**config.mk**
```make
export PLATFORM = asap7
export DESIGN_NAME = res_tx_enc_flat
export DESIGN_NICKNAME = d
export VERILOG_FILES = /design/src/rtl/res_tx_enc_pkg.sv /design/src/rtl/res_tx_enc_if.sv /design/src/rtl/res_tx_enc_bin2bcd_seq.sv /design/src/rtl/res_tx_enc.sv /design/src/flat_wrapper.sv
export SDC_FILE = /design/constraint.sdc
export NUM_CORES = 1
export LEC_CHECK = 0
export ABC_AREA = 1
export BUFFER_PORTS_ARGS = -buffer_cell BUFx2_ASAP7_75t_R
export CAP_MARGIN = 25
export CORE_MARGIN = 1
export CORE_UTILIZATION = 60
export CORNER = TC
export DETAILED_ROUTE_END_ITERATION = 10
export MAX_ROUTING_LAYER = M5
export PLACE_DENSITY = 0.84
export REMOVE_ABC_BUFFERS = 1
export SLEW_MARGIN = 20
export SYNTH_ARGS = -nofsm -noshare
export SYNTH_HDL_FRONTEND = slang
export SYNTH_HIERARCHICAL = 1
export SYNTH_MINIMUM_KEEP_SIZE = 0
export SYNTH_SLANG_ARGS = --single-unit
export TNS_END_PERCENT = 1
```
**constraint.sdc**
```tcl
# times in ps, capacitances in fF
create_clock -name clk -period 400 [get_ports clk]
set_input_delay 20 -clock clk [delete_from_list [all_inputs] [get_ports clk]]
set_output_delay 20 -clock clk [all_outputs]
set_load 5 [all_outputs]
```
**src/rtl/res_tx_enc_pkg.sv**
```systemverilog
// Shared key-code package for the calculator UART path.
// Holds the 4-bit key-code map used by the inbound key decoder and by the
// result encoder, plus the encoder FSM state type.
package res_tx_enc_pkg;

    // Key-code map: 0x0-0x9 are decimal digits
    localparam logic [3:0] CODE_MINUS = 4'hB;
    localparam logic [3:0] CODE_ENTER = 4'hE;
    localparam logic [3:0] CODE_ERR   = 4'hF;
    localparam logic [3:0] DIGIT_MAX  = 4'h9;

    typedef enum logic [2:0] {
        S_IDLE    = 3'd0,
        S_CONV    = 3'd1,
        S_ISSUE   = 3'd2,
        S_WAIT_HI = 3'd3,
        S_WAIT_LO = 3'd4,
        S_DONE    = 3'd5
    } state_t;

endpackage

```
**src/rtl/res_tx_enc_if.sv**
```systemverilog
// Bus between the calculator core / UART transmitter and the result encoder.
// master: the core and transmitter side (drives start/result/err/tx_busy)
// slave : the encoder (drives tx_data/tx_start/busy/done)
interface res_tx_enc_if #(
    parameter int DATA_W = 16
);
    logic              start;
    logic [DATA_W-1:0] result;
    logic              err;
    logic              tx_busy;
    logic [3:0]        tx_data;
    logic              tx_start;
    logic              busy;
    logic              done;

    modport master (
        output start, result, err, tx_busy,
        input  tx_data, tx_start, busy, done
    );

    modport slave (
        input  start, result, err, tx_busy,
        output tx_data, tx_start, busy, done
    );
endinterface

```
**src/rtl/res_tx_enc_bin2bcd_seq.sv**
```systemverilog
// Sequential double-dabble binary-to-BCD converter.
// Ports: clk, rst_n (async active-low), go (load bin and start),
//        bin (unsigned magnitude), bcd (NDIG packed BCD digits),
//        valid (1-clk pulse once all DATA_W shift steps are done).
// The first shift step happens on the go edge itself, so valid rises
// DATA_W-1 edges after go.
module bin2bcd_seq #(
    parameter int DATA_W = 16,
    parameter int NDIG   = 5
) (
    input  logic                clk,
    input  logic                rst_n,
    input  logic                go,
    input  logic [DATA_W-1:0]   bin,
    output logic [4*NDIG-1:0]   bcd,
    output logic                valid
);
    localparam int ACC_W = 4*NDIG + DATA_W;
    localparam int CNT_W = $clog2(DATA_W + 1);

    logic [ACC_W-1:0] acc_r;
    logic [CNT_W-1:0] cnt_r;
    logic             run_r;
    logic             valid_r;

    // One double-dabble step: add 3 to every BCD nibble >= 5, then shift left
    function automatic logic [ACC_W-1:0] dd_step(input logic [ACC_W-1:0] v);
        logic [ACC_W-1:0] t;
        t = v;
        for (int i = 0; i < NDIG; i++) begin
            if (t[DATA_W+4*i +: 4] >= 4'd5) begin
                t[DATA_W+4*i +: 4] = t[DATA_W+4*i +: 4] + 4'd3;
            end
        end
        return {t[ACC_W-2:0], 1'b0};
    endfunction

    // Shift/convert register and step counter
    always_ff @(posedge clk or negedge rst_n) begin
        if (!rst_n) begin
            acc_r   <= '0;
            cnt_r   <= '0;
            run_r   <= 1'b0;
            valid_r <= 1'b0;
        end else begin
            valid_r <= 1'b0;
            if (go) begin
                acc_r <= dd_step({{(4*NDIG){1'b0}}, bin});
                cnt_r <= CNT_W'(DATA_W - 1);
                run_r <= 1'b1;
            end else if (run_r) begin
                acc_r <= dd_step(acc_r);
                cnt_r <= cnt_r - CNT_W'(1);
                if (cnt_r == CNT_W'(1)) begin
                    run_r   <= 1'b0;
                    valid_r <= 1'b1;
                end
            end
        end
    end

    assign bcd   = acc_r[ACC_W-1 -: 4*NDIG];
    assign valid = valid_r;

endmodule

```
**src/rtl/res_tx_enc.sv**
```systemverilog
// Result encoder: converts a signed calculator result into a key-code
// sequence ([B] digits E, or F E on error) and sends it one code per UART
// frame.
// Ports: clk, rst_n (async active-low), bus (slave modport):
//   start/result/err from the core, tx_busy from the transmitter,
//   tx_data/tx_start to the transmitter, busy/done status to the core.
module res_tx_enc
    import res_tx_enc_pkg::*;
#(
    parameter int DATA_W = 16,
    parameter int NDIG   = 5
) (
    input  logic          clk,
    input  logic          rst_n,
    res_tx_enc_if.slave   bus
);
    localparam int IDX_W = $clog2(NDIG + 2);

    state_t                 state_r, next_s;
    logic                   neg_r;
    logic [NDIG+1:0][3:0]   q_r, q_s;
    logic [IDX_W-1:0]       idx_r, last_r, last_s;
    logic [DATA_W-1:0]      mag_s;
    logic [4*NDIG-1:0]      bcd_s;
    logic                   valid_s;
    logic                   go_s;
    logic [3:0]             tx_data_r, tx_data_s;
    logic                   tx_start_r, tx_start_s;
    logic                   busy_r, busy_s;
    logic                   done_r, done_s;

    // Most negative value maps onto 2^(DATA_W-1), which still fits unsigned
    assign mag_s = bus.result[DATA_W-1] ? (~bus.result + DATA_W'(1)) : bus.result;
    assign go_s  = (state_r == S_IDLE) && bus.start && !bus.err;

    bin2bcd_seq #(.DATA_W(DATA_W), .NDIG(NDIG)) u_bcd (
        .clk   (clk),
        .rst_n (rst_n),
        .go    (go_s),
        .bin   (mag_s),
        .bcd   (bcd_s),
        .valid (valid_s)
    );

    // Queue builder: optional sign, digits without leading zeros, then enter
    always_comb begin
        logic [IDX_W-1:0] n_v;
        logic             started_v;
        logic [3:0]       d_v;
        q_s       = '0;
        n_v       = '0;
        started_v = 1'b0;
        if (neg_r) begin
            q_s[0] = CODE_MINUS;
            n_v    = IDX_W'(1);
        end else begin
            n_v    = '0;
        end
        for (int i = NDIG - 1; i >= 0; i--) begin
            d_v = bcd_s[4*i +: 4];
            // Units digit always goes out so a zero result reads "0"
            if (d_v != 4'h0 || started_v || i == 0) begin
                q_s[n_v]  = d_v;
                n_v       = n_v + IDX_W'(1);
                started_v = 1'b1;
            end else begin
                started_v = started_v;
            end
        end
        q_s[n_v] = CODE_ENTER;
        last_s   = n_v;
    end

    // FSM state register
    always_ff @(posedge clk or negedge rst_n) begin
        if (!rst_n) begin
            state_r <= S_IDLE;
        end else begin
            state_r <= next_s;
        end
    end

    // FSM next-state logic
    always_comb begin
        next_s = state_r;
        case (state_r)
            S_IDLE:    if (bus.start) next_s = bus.err ? S_ISSUE : S_CONV;
                       else           next_s = S_IDLE;
            S_CONV:    if (valid_s)   next_s = S_ISSUE;
                       else           next_s = S_CONV;
            S_ISSUE:   if (!bus.tx_busy) next_s = S_WAIT_HI;
                       else              next_s = S_ISSUE;
            S_WAIT_HI: if (bus.tx_busy)  next_s = S_WAIT_LO;
                       else              next_s = S_WAIT_HI;
            S_WAIT_LO: if (!bus.tx_busy) next_s = (idx_r == last_r) ? S_DONE : S_ISSUE;
                       else              next_s = S_WAIT_LO;
            S_DONE:    next_s = S_IDLE;
            default:   next_s = S_IDLE;
        endcase
    end

    // FSM output logic (next values of the registered outputs)
    always_comb begin
        tx_start_s = (state_r == S_ISSUE) && !bus.tx_busy;
        if (tx_start_s) begin
            tx_data_s = q_r[idx_r];
        end else begin
            tx_data_s = tx_data_r;
        end
        busy_s = (next_s == S_CONV) || (next_s == S_ISSUE) ||
                 (next_s == S_WAIT_HI) || (next_s == S_WAIT_LO);
        done_s = (next_s == S_DONE);
    end

    // Code queue, sign latch and queue index
    always_ff @(posedge clk or negedge rst_n) begin
        if (!rst_n) begin
            neg_r  <= 1'b0;
            q_r    <= '0;
            idx_r  <= '0;
            last_r <= '0;
        end else begin
            if (state_r == S_IDLE && bus.start) begin
                neg_r <= bus.result[DATA_W-1];
                idx_r <= '0;
                if (bus.err) begin
                    q_r    <= '0;
                    q_r[0] <= CODE_ERR;
                    q_r[1] <= CODE_ENTER;
                    last_r <= IDX_W'(1);
                end
            end else if (state_r == S_CONV && valid_s) begin
                q_r    <= q_s;
                last_r <= last_s;
                idx_r  <= '0;
            end else if (state_r == S_WAIT_LO && !bus.tx_busy && idx_r != last_r) begin
                idx_r <= idx_r + IDX_W'(1);
            end
        end
    end

    // Registered outputs
    always_ff @(posedge clk or negedge rst_n) begin
        if (!rst_n) begin
            tx_data_r  <= 4'h0;
            tx_start_r <= 1'b0;
            busy_r     <= 1'b0;
            done_r     <= 1'b0;
        end else begin
            tx_data_r  <= tx_data_s;
            tx_start_r <= tx_start_s;
            busy_r     <= busy_s;
            done_r     <= done_s;
        end
    end

    assign bus.tx_data  = tx_data_r;
    assign bus.tx_start = tx_start_r;
    assign bus.busy     = busy_r;
    assign bus.done     = done_r;

endmodule

```
**src/flat_wrapper.sv**
```systemverilog
// flat-port wrapper written by rule: the top's interface ports become plain ports
module res_tx_enc_flat import res_tx_enc_pkg::*;
#(
    parameter int DATA_W = 16,
    parameter int NDIG   = 5
)
  (clk, rst_n, bus_start, bus_result, bus_err, bus_tx_busy, bus_tx_data, bus_tx_start, bus_busy, bus_done);
  res_tx_enc_if #(.DATA_W(DATA_W)) bus_i ();
  input  logic clk;
  input  logic rst_n;
  input wire logic [$bits(bus_i.start)-1:0] bus_start;
  input wire logic [$bits(bus_i.result)-1:0] bus_result;
  input wire logic [$bits(bus_i.err)-1:0] bus_err;
  input wire logic [$bits(bus_i.tx_busy)-1:0] bus_tx_busy;
  output wire logic [$bits(bus_i.tx_data)-1:0] bus_tx_data;
  output wire logic [$bits(bus_i.tx_start)-1:0] bus_tx_start;
  output wire logic [$bits(bus_i.busy)-1:0] bus_busy;
  output wire logic [$bits(bus_i.done)-1:0] bus_done;
  assign bus_i.start = bus_start;
  assign bus_i.result = bus_result;
  assign bus_i.err = bus_err;
  assign bus_i.tx_busy = bus_tx_busy;
  assign bus_tx_data = bus_i.tx_data;
  assign bus_tx_start = bus_i.tx_start;
  assign bus_busy = bus_i.busy;
  assign bus_done = bus_i.done;
  res_tx_enc #(.DATA_W(DATA_W), .NDIG(NDIG)) u_core (.clk(clk), .rst_n(rst_n), .bus(bus_i));
endmodule
```
==> results.sh, run 1 <==
export IMPL_outcome="finished, final reports clean"
export IMPL_num_vias=5905
export IMPL_dp_hpwl_mm=1.231
export IMPL_placementRows=44
export IMPL_fillers=729
export IMPL_crit_path_start_kind="register"
export IMPL_cellPowerDensity_nw_per_um2=15160
export IMPL_synth_distinct_cells=39
export IMPL_report_final_slew_viol_count=0
export IMPL_fin_crit_sh_pct=91.50
export IMPL_insertion_delay_ps=66
export IMPL_clkTransAtPathRegs_ps=26
export IMPL_wirelength_mm=1.541
export IMPL_grt_busiest_layer="M3"
export IMPL_initial_core_util_pct=61.65
export IMPL_die_area_um2=200.2
export IMPL_drc=0
export IMPL_overflow=0
export IMPL_power_mw=1.467
export IMPL_synth_area_leaders="DFFASRHQNx1 36%, AO21x1 6.4%, NAND2x1 5.6%"
export IMPL_cts_tree="built"
export IMPL_rsz0062_at_grt="false"
export IMPL_fp_dieW_um=14.15
export IMPL_fin_setup_tns_ps=0
export IMPL_cts_sinks=84
export IMPL_cts_resized=0
export IMPL_yosysTopAreaCell="DFFASRHQNx1"
export IMPL_fin_skew_ps=4.581
export IMPL_grt_pass1_vias=5568
export IMPL_antennaDiodeCount=0
export IMPL_final_min_clock_period_ps=366.0
export IMPL_syn2layout_area_growth_pct=9.233
export IMPL_layout_setup_ws_ps=34.02
export IMPL_ant_nets=0
export IMPL_crit_required_ps=448
export IMPL_setup_viol=0
export IMPL_critical_path_peak_fanout=10
export IMPL_cts_hold_buf=6
export IMPL_grt_use_total_pct=13.17
export IMPL_utilization_pct=67.34
export IMPL_drt_iter0_drc=97
export IMPL_grt_pass1_wl_mm=2.599
export IMPL_postSynthCellCount=677
export IMPL_nets=797
export IMPL_use_m2_pct=21.47
export IMPL_slew_headroom_pct=37.33
export IMPL_cts_htree_levels=3
export IMPL_vdd_drop_max_uv=4627
export IMPL_worst_pin_slew_ps=200.5
export IMPL_numCtsBuffers=9
export IMPL_worstPathArrival_ps=414
export IMPL_drv_cap=0
export IMPL_die_h_um=14.15
export IMPL_yosys_warnings=34
export IMPL_clk_path_buf_depth=2
export IMPL_ys_async_sr_fraction_pct=100.0
export IMPL_layout_drive_gt1_share_pct=22.02
export IMPL_end_kind="register"
export IMPL_m4_usage_pct=2.034
export IMPL_ys_seq_area_share_pct=35.94
export IMPL_hold_violations=0
export IMPL_grt_use_m3_pct=22.68
export IMPL_synth_flop_cell="DFFASRHQNx1"
export IMPL_grt_max_degree=44
export IMPL_criticalPathCategory="register to register"
export IMPL_port_buffer_count=27
export IMPL_gp_congestion=0.7234
export IMPL_viasPerCell=6.795
export IMPL_synth_seq_cells=84
export IMPL_syn_area_per_cell_um2=0.1309
export IMPL_fmax_mhz=2732
export IMPL_core_um2=143.7
export IMPL_drtPass1Iterations=4
export IMPL_io_pins=28
export IMPL_syn_area_um2=88.59
export IMPL_hold_path_class="primary input to asynchronous set/reset pin"
export IMPL_synth_top_area_share_pct=35.94
export IMPL_dp_worst_setup_slack_ps=34.67
export IMPL_routedWlPerCell_um=1.773
export IMPL_cts_setup_buffers=0
export IMPL_root_buffer="BUFx4"
export IMPL_p_leak_nw=65.87
-- registers in the layout (all words and copies together) (netlist names), 3 cells and up --
register            flops
u_core/u_bcd/cnt_r      5
u_core/last_r           3
u_core/state_r          3
u_core/idx_r            3
u_core/q_r             25
u_core/u_bcd/acc_r     35
u_core/bus.tx_data      4
-- where the power goes --
part	switching (mW)	internal [mW]
Combinational	0.551	0.336
Sequential	0.0776	0.329
Clock	0.0872	0.0861
-- Yosys cell counts, types with 12 or more instances --
master,instances
XOR2x2,23
AO221x1,14
DFFASRHQNx1,84
OAI21x1,42
AO21x1,65
INVx2,14
AND3x1,24
NOR2x1,49
INVx1,99
AND2x2,27
BUFx2,32
AOI21x1,33
NAND2x1,57
NOR2x2,12
-- worst paths after layout --
path | cells past startpoint | endpoint | slack [ps] | from
min reg2reg | 1 | u_core/bus.tx_data[2]$_DFFE_PN0P_ | 57 | u_core/bus.tx_data[2]$_DFFE_PN0P_
min | 2 | u_core/bus.busy$_DFF_PN0_ | 3 | rst_n
max reg2reg | 11 | u_core/q_r[10]$_DFFE_PN0P_ | 34 | u_core/u_bcd/acc_r[32]$_DFFE_PN0P_
min in group clk | 3 | u_core/neg_r$_DFFE_PN0P_ | 4 | bus_result[15]
max in group asynchronous | 3 | u_core/q_r[15]$_DFFE_PN0P_ | 278 | rst_n
max | 11 | u_core/q_r[10]$_DFFE_PN0P_ | 34 | u_core/u_bcd/acc_r[32]$_DFFE_PN0P_
-- cells in the final DEF (no fill, tap or decap), types with 5 or more instances in the layout --
| master | instances |
|---|---|
| NAND3x1 | 7 |
| TIEHIx1 | 84 |
| NOR2x2 | 12 |
| NAND2x2 | 8 |
| NAND2x1 | 57 |
| NOR2x1 | 49 |
| AOI21x1 | 33 |
| AND3x1 | 24 |
| AOI211x1 | 5 |
| OA21x2 | 6 |
| AND2x2 | 27 |
| OR3x1 | 8 |
| AND4x1 | 7 |
| OAI22x1 | 8 |
| INVx2 | 14 |
| NOR3x1 | 8 |
| BUFx2 | 33 |
| AOI22x1 | 6 |
| AO22x1 | 5 |
| AO21x1 | 65 |
| BUFx4 | 9 |
| INVx1 | 99 |
| BUFx3 | 16 |
| AO221x1 | 14 |
| DFFASRHQNx1 | 84 |
| OAI21x1 | 42 |
| XOR2x2 | 23 |
-- final cells by class --
cell class / count / area (µm²) / area share [%]
clock inverters: 3 / 0.2770 / 0.2863
repair buffers: 50 / 3.951 / 4.083
tie cells: 84 / 3.674 / 3.797
clock buffers: 13 / 1.735 / 1.793
flip-flops and latches: 84 / 31.84 / 32.91
inverters: 114 / 5.249 / 5.424
multi-input cells: 433 / 47.47 / 49.06
well taps: 88 / 2.566 / 2.652
-- metal layers --
metal / share of wire [%] / vias up / wire [µm]
M1: - / 2313 / -
M2: 35 / 3277 / 539
M3: 55 / 283 / 846
M4: 7.9 / 32 / 121
M5: 2.1 / 0 / 33
M6: 0 / 0 / 0
M7: 0 / - / 0
-- through the flow --
stage	std cells	hold WS (ps)	cell area (µm²)
floorplan	715	-1.163	88.24
global placement	847	48.31	94.32
detailed placement	847	48.38	94.32
CTS	869	0.7949	96.77
global route	869	0.9837	96.77
finish	869	2.991	96.77
-- worst max-delay path, stage by stage, from the launching register on --
cell and delay (ps):
DFFASRHQNx1 79, INVx1 37, NOR2x2 26, NAND2x2 34
NOR2x1 25, OAI21x1 33, OAI21x1 27, NOR2x2 19
INVx2 11, AOI21x1 23, OAI21x1 18, NAND2x2 13
-- cells by family after synthesis --
kind of cell              share of synthesized area [%]
other                                           0.09875
buffers and inverters                             10.37
DFF                                               35.94
AOI/OAI and AO/OA                                 25.23
xor gates and xnor gates                          4.888
and+or+nand+nor                                   23.47
No activity file was read; power rests on OpenSTA's default activity.
==> inputs of run 2 (changes only) <==
==> constraint.sdc (replaced) <==
# times in ps, capacitances in fF
create_clock -name clk -period 378 [get_ports clk]
set_input_delay 18.9 -clock clk [delete_from_list [all_inputs] [get_ports clk]]
set_output_delay 18.9 -clock clk [all_outputs]
set_load 5 [all_outputs]
==> results.sh, run 2 (synthesis results as in run 1) <==
export IMPL_drc=0
export IMPL_hold_violations=0
export IMPL_dp_hpwl_mm=1.242
export IMPL_antennaDiodeCount=0
export IMPL_wirelength_mm=1.567
export IMPL_drt_m2_wl_um=545
export IMPL_fmax_mhz=2865
export IMPL_final_area_um2=96.85
export IMPL_drt_iter0_drc=181
export IMPL_outcome="finished, final reports clean"
export IMPL_clk_path_buf_depth=2
export IMPL_utilization_pct=67.40
export IMPL_fin_crit_sh_pct=92.33
export IMPL_fin_cells=874
export IMPL_cts_tree="built"
export IMPL_dp_worst_setup_slack_ps=33.07
export IMPL_cts_htree_levels=3
export IMPL_initial_core_util_pct=61.65
export IMPL_setup_viol=0
export IMPL_insertion_delay_ps=64
export IMPL_top_register="u_core/u_bcd/acc_r"
export IMPL_placed_cells=852
export IMPL_gp_congestion=0.6669
export IMPL_switching_share_pct=48.86
export IMPL_slew_headroom_pct=61.06
export IMPL_end_kind="register"
export IMPL_grt_pass1_wl_mm=2.620
export IMPL_drv_cap=0
export IMPL_vdd_drop_max_uv=3910
export IMPL_clock_power_share_pct=10.1
export IMPL_hold_path_class="primary input to asynchronous set/reset pin"
export IMPL_die_h_um=14.15
export IMPL_port_buffer_count=27
export IMPL_core_um2=143.7
export IMPL_die_area_um2=200.2
export IMPL_worst_pin_slew_ps=124.6
export IMPL_criticalPathCategory="register to register"
export IMPL_drtPass1Iterations=4
export IMPL_grt_max_degree=49
export IMPL_p_sw_mw=0.7476
export IMPL_fillers=762
export IMPL_whs_ps=1.363
export IMPL_crit_path_start_kind="register"
export IMPL_ant_nets=0
export IMPL_power_mw=1.530
export IMPL_viasPerCell=6.822
export IMPL_largest_register_ffs=35
export IMPL_top_layer_used="M5"
export IMPL_placementRows=44
export IMPL_final_min_clock_period_ps=349.0
export IMPL_fin_skew_ps=3.728
export IMPL_crit_slowest_cell="DFFASRHQNx1"
export IMPL_final_cell_mix="99 x INVx1, 84 x DFFASRHQNx1, 84 x TIEHIx1"
export IMPL_grt_use_total_pct=13.24
export IMPL_p_leak_nw=65.88
export IMPL_top_regs="u_core/u_bcd/acc_r x35, u_core/q_r x25, u_core/u_bcd/cnt_r x5"
export IMPL_wl_m3_um=867
export IMPL_dpl_instance_area_um2=94.76
export IMPL_cp_slowest_stage_delay_ps=65
export IMPL_crit_required_ps=424
export IMPL_seq_power_share_pct=27.6
export IMPL_numCtsBuffers=9
export IMPL_layout_setup_ws_ps=29.00
export IMPL_rsz0062_at_grt="false"
export IMPL_root_buffer="BUFx4"
export IMPL_final_common_cell="INVx1"
export IMPL_nets=803
export IMPL_cts_resized=0
export IMPL_report_final_slew_viol_count=0
export IMPL_io_pins=28
export IMPL_syn2layout_area_growth_pct=9.332
export IMPL_layout_drive_gt1_share_pct=22.52
export IMPL_cellPowerDensity_nw_per_um2=15800
export IMPL_cpMostUsedCell="OAI21x1"
export IMPL_dr_wl_m4_um=128
export IMPL_combPwrFrac_pct=62.3
export IMPL_fin_setup_tns_ps=0
export IMPL_overflow=0
export IMPL_grt_pass1_vias=5599
export IMPL_cts_sinks=84
export IMPL_num_vias=5962
export IMPL_p_int_mw=0.7825
export IMPL_crit_chain="INVx1 > NOR2x2 > NAND2x2 > NOR2x1 > OAI21x1 > OAI21x1 > NOR2x2 > INVx2 > AOI21x1 > OAI21x1 > NAND2x2"
export IMPL_critical_path_peak_fanout=10
export IMPL_clkTransAtPathRegs_ps=23
export IMPL_worstPathArrival_ps=395
export IMPL_fp_dieW_um=14.15
export IMPL_routedWlPerCell_um=1.793
[run 2: changes by cell type in the layout (fill, tap and decap cells not counted)]
cell / before / now
INVx5: 2 / 1
BUFx2: 33 / 37
BUFx8: 0 / 1
BUFx3: 16 / 21
INVx3: 0 / 1
BUFx10: 4 / 1
INVx4: 2 / 0
[run 2: worst paths after layout]
check / startpoint / endpoint / slack (ps) / cells past startpoint
hold reg to reg: u_core/q_r[15]$_DFFE_PN0P_ / u_core/q_r[15]$_DFFE_PN0P_ / 57 / 1
min in group clk: bus_tx_busy / u_core/bus.done$_DFF_PN0_ / 2 / 4
max in group asynchronous: rst_n / u_core/u_bcd/acc_r[5]$_DFFE_PN0P_ / 278 / 4
hold / removal: rst_n / u_core/u_bcd/acc_r[35]$_DFFE_PN0P_ / 1 / 3
setup reg to reg: u_core/u_bcd/acc_r[33]$_DFFE_PN0P_ / u_core/q_r[10]$_DFFE_PN0P_ / 29 / 11
setup / recovery: u_core/u_bcd/acc_r[33]$_DFFE_PN0P_ / u_core/q_r[10]$_DFFE_PN0P_ / 29 / 11
[run 2: power groups by stage]
stage                     clock [mW]  sequential, mW  combinational (mW)
final                          0.155           0.422               0.953
after CTS                      0.156           0.422               0.951
after floorplan                    0           0.431               0.791
after global routing           0.164           0.427               0.997
after detailed placement           0           0.429               0.947
after global placement             0           0.426               0.934
[run 2: repair_timing]
action | in CTS | in global routing
endpoints found under the setup margin | 0 | 0
setup buffers | 0 | 0
hold buffers | 7 | 0
endpoints found under the hold margin | 41 | 0
[run 2: critical path: cells and delay by family, from the launching register on]
| family | cells | cell delay [ps] |
|---|---|---|
| flops | 1 | 65 |
| compound gates | 4 | 99 |
| buf+inv | 2 | 44 |
| simple gates | 5 | 120 |
[run 2: layout make-up]
| class | instances | area [µm²] | area share (%) |
|---|---|---|---|
| Tie cell | 84 | 3.674 | 3.793 |
| Timing Repair Buffer | 56 | 4.461 | 4.606 |
| Tap cell | 88 | 2.566 | 2.649 |
| Sequential cell | 84 | 31.84 | 32.88 |
| Clock inverter | 1 | 0.07290 | 0.07527 |
| Multi-Input combinational cell | 433 | 47.47 | 49.01 |
| Clock buffer | 14 | 1.516 | 1.566 |
| Inverter | 114 | 5.249 | 5.419 |
[run 2: routing by layer]
metal / global-route usage, % / up-vias
M7: - / -
M3: 22.67 / 293
M4: 1.893 / 21
M2: 22.13 / 3324
M5: 2.459 / 0
M1: - / 2324
M6: - / 0
==> inputs of run 3 (changes only) <==
--- a/config.mk
+++ b/config.mk
@@ -5,7 +5,6 @@
 export SDC_FILE = /design/constraint.sdc
 export NUM_CORES = 1
 export LEC_CHECK = 0
-export ABC_AREA = 1
 export BUFFER_PORTS_ARGS = -buffer_cell BUFx2_ASAP7_75t_R
 export CAP_MARGIN = 25
 export CORE_MARGIN = 1
==> results.sh, run 3 <==
export IMPL_cellPowerDensity_nw_per_um2=16840
export IMPL_postSynthCellCount=671
export IMPL_worstPathArrival_ps=398
export IMPL_synth_flop_cell="DFFASRHQNx1"
export IMPL_antennaDiodeCount=0
export IMPL_synth_top_area_share_pct=36.52
export IMPL_final_cell_mix="84 x DFFASRHQNx1, 84 x TIEHIx1, 77 x INVx1"
export IMPL_grt_pass1_vias=6005
export IMPL_synth_xor_area_share_pct=5.334
export IMPL_fin_cells=865
export IMPL_synth_simple_area_share_pct=22.17
export IMPL_numCtsBuffers=9
export IMPL_grt_pass1_wl_mm=2.747
export IMPL_wirelength_mm=1.666
export IMPL_slew_headroom_pct=32.61
export IMPL_synth_compound_area_share_pct=26.22
export IMPL_rsz0062_at_grt="false"
export IMPL_grt_use_total_pct=13.77
export IMPL_routedWlPerCell_um=1.926
export IMPL_crit_chain="INVx1 > OR4x1 > BUFx3 > AO21x1 > AOI21x1 > AO21x1 > AO32x1"
export IMPL_core_um2=142.4
export IMPL_cpMostUsedCell="AO21x1"
export IMPL_end_kind="register"
export IMPL_critical_path_peak_fanout=27
export IMPL_gp_congestion=0.6574
export IMPL_top_register="u_core/u_bcd/acc_r"
export IMPL_utilization_pct=67.21
export IMPL_num_vias=6488
export IMPL_synth_area_leaders="DFFASRHQNx1 37%, AO21x1 6.3%, NAND2x1 6.2%"
export IMPL_placementRows=44
export IMPL_fmax_mhz=2861
export IMPL_hold_path_class="primary input to asynchronous set/reset pin"
export IMPL_ys_async_sr_fraction_pct=100.0
export IMPL_layout_drive_gt1_share_pct=31.15
export IMPL_syn_area_per_cell_um2=0.1300
export IMPL_synth_common_cells="84 x DFFASRHQNx1, 77 x INVx1, 63 x AO21x1, 62 x NAND2x1, 51 x BUFx2"
export IMPL_fillers=721
export IMPL_path_delay_family="compound AO/OA/AOI/OAI gates"
export IMPL_ys_seq_area_share_pct=36.52
export IMPL_p_leak_nw=66.73
export IMPL_synth_distinct_cells=38
export IMPL_crit_slowest_cell="DFFASRHQNx1"
export IMPL_crit_required_ps=426
export IMPL_vdd_drop_max_uv=3698
export IMPL_cp_slowest_stage_delay_ps=76
export IMPL_viasPerCell=7.501
export IMPL_fin_crit_sh_pct=92.46
export IMPL_drv_cap=0
export IMPL_crit_path_start_kind="register"
export IMPL_clkTransAtPathRegs_ps=25
export IMPL_syn_area_um2=87.20
export IMPL_drt_iter0_drc=269
export IMPL_root_buffer="BUFx4"
export IMPL_hold_violations=5
export IMPL_cts_tree="built"
export IMPL_final_min_clock_period_ps=349.5
export IMPL_report_final_slew_viol_count=0
export IMPL_criticalPathCategory="register to register"
export IMPL_grt_max_degree=85
export IMPL_synth_adder_area_share_pct=0
export IMPL_yosysTopAreaCell="DFFASRHQNx1"
export IMPL_synth_comb_area_leader="compound AO/OA/AOI/OAI gates"
export IMPL_placed_cells=829
export IMPL_yosys_warnings=34
export IMPL_initial_core_util_pct=61.23
export IMPL_outcome="finished with violations"
export IMPL_fin_skew_ps=4.984
export IMPL_crit_buf_inv=2
export IMPL_dp_hpwl_mm=1.183
export IMPL_fin_setup_tns_ps=0
export IMPL_syn2layout_area_growth_pct=9.764
export IMPL_violations="hold timing"
export IMPL_cts_sinks=84
export IMPL_nets=794
export IMPL_setup_viol=0
export IMPL_die_area_um2=197.5
export IMPL_clk_path_buf_depth=2
export IMPL_io_pins=28
export IMPL_worst_pin_slew_ps=215.7
export IMPL_drtPass1Iterations=4
export IMPL_overflow=0
export IMPL_whs_ps=-2.296
export IMPL_top_regs="u_core/u_bcd/acc_r x35, u_core/q_r x25, u_core/u_bcd/cnt_r x5"
export IMPL_yosysMostFrequentCell="DFFASRHQNx1"
export IMPL_die_h_um=14.06
export IMPL_synth_seq_cells=84
export IMPL_drc=0
export IMPL_cts_setup_buffers=0
export IMPL_cts_htree_levels=3
export IMPL_largest_register_ffs=35
export IMPL_port_buffer_count=27
export IMPL_rrSetupSlack_ps=29
export IMPL_insertion_delay_ps=66
export IMPL_fp_dieW_um=14.06
export IMPL_ant_nets=0
run 3: cell count changes in the layout (fill, tap and decap cells not counted), sizes merged, moves of 8 or more:
cell / previous run / this run
INV: 115 / 88
XNOR2: 4 / 20
NOR2: 61 / 23
AOI21: 33 / 1
OR3: 8 / 31
OR4: 0 / 11
XOR2: 23 / 9
OR2: 2 / 11
OAI21: 42 / 7
AO32: 2 / 11
BUF: 70 / 78
OA211: 4 / 42
OAI22: 8 / 0
OA21: 6 / 32
run 3: cell families after synthesis:
group / Yosys count
buf+inv: 142
simple gates: 210
xor+xnor: 29
other cells: 2
flops: 84
compound gates: 204
run 3: final timing paths:
| path | from | end | cells after the start |
|---|---|---|---|
| max | u_core/u_bcd/acc_r[33]$_DFFE_PN0P_ | u_core/q_r[14]$_DFFE_PN0P_ | 7 |
| min | rst_n | u_core/q_r[1]$_DFFE_PN0P_ | 4 |
| max reg2reg | u_core/u_bcd/acc_r[33]$_DFFE_PN0P_ | u_core/q_r[14]$_DFFE_PN0P_ | 7 |
| min reg2reg | u_core/q_r[0]$_DFFE_PN0P_ | u_core/q_r[0]$_DFFE_PN0P_ | 1 |
| max in group asynchronous | rst_n | u_core/u_bcd/acc_r[35]$_DFFE_PN0P_ | 4 |
| min in group clk | bus_start | u_core/neg_r$_DFFE_PN0P_ | 4 |
run 3: layout make-up:
type | count | area [µm²] | share of cell area [%]
multi-input combinational | 443 | 46.85 | 48.94
sequential | 84 | 31.84 | 33.27
timing repair buffer | 67 | 5.278 | 5.514
inverter | 84 | 3.805 | 3.976
tie | 84 | 3.674 | 3.839
tap | 88 | 2.566 | 2.681
clock buffer | 11 | 1.327 | 1.386
clock inverter | 4 | 0.3791 | 0.3960
run 3: per-layer routing:
metal	wire, µm	track usage (%)
M2	576	23.59
M7	0	-
M6	0	-
M4	157	1.841
M5	39	2.703
M3	892	23.11
run 3: timing repair:
action	4_1_cts	5_1_grt
setup endpoints to repair	0	0
hold endpoints to repair	99	3
resized for setup	0	0
hold buffers	18	3
run 3: per-stage QoR:
step	cell area (µm²)	hold WS (ps)	power (mW)	setup WS [ps]
floorplan	86.17	-2.263	1.286	-65.08
global placement	92.48	48.51	1.420	44.83
detailed placement	92.48	49.78	1.438	34.04
CTS	95.50	0.2117	1.603	34.82
global route	95.72	4.698	1.668	21.85
finish	95.72	-2.296	1.612	28.51
run 3: power breakdown:
group,leakage (nW),switching (mW),internal [mW]
combinational,50.6,0.502,0.479
clock,2.15,0.0941,0.0707
sequential,13.9,0.0972,0.369
total,66.7,0.693,0.919
run 3: worst min-delay path, stage by stage:
cell and delay [ps]:
BUFx2 13, BUFx2 16, BUFx2 17, BUFx6f 33
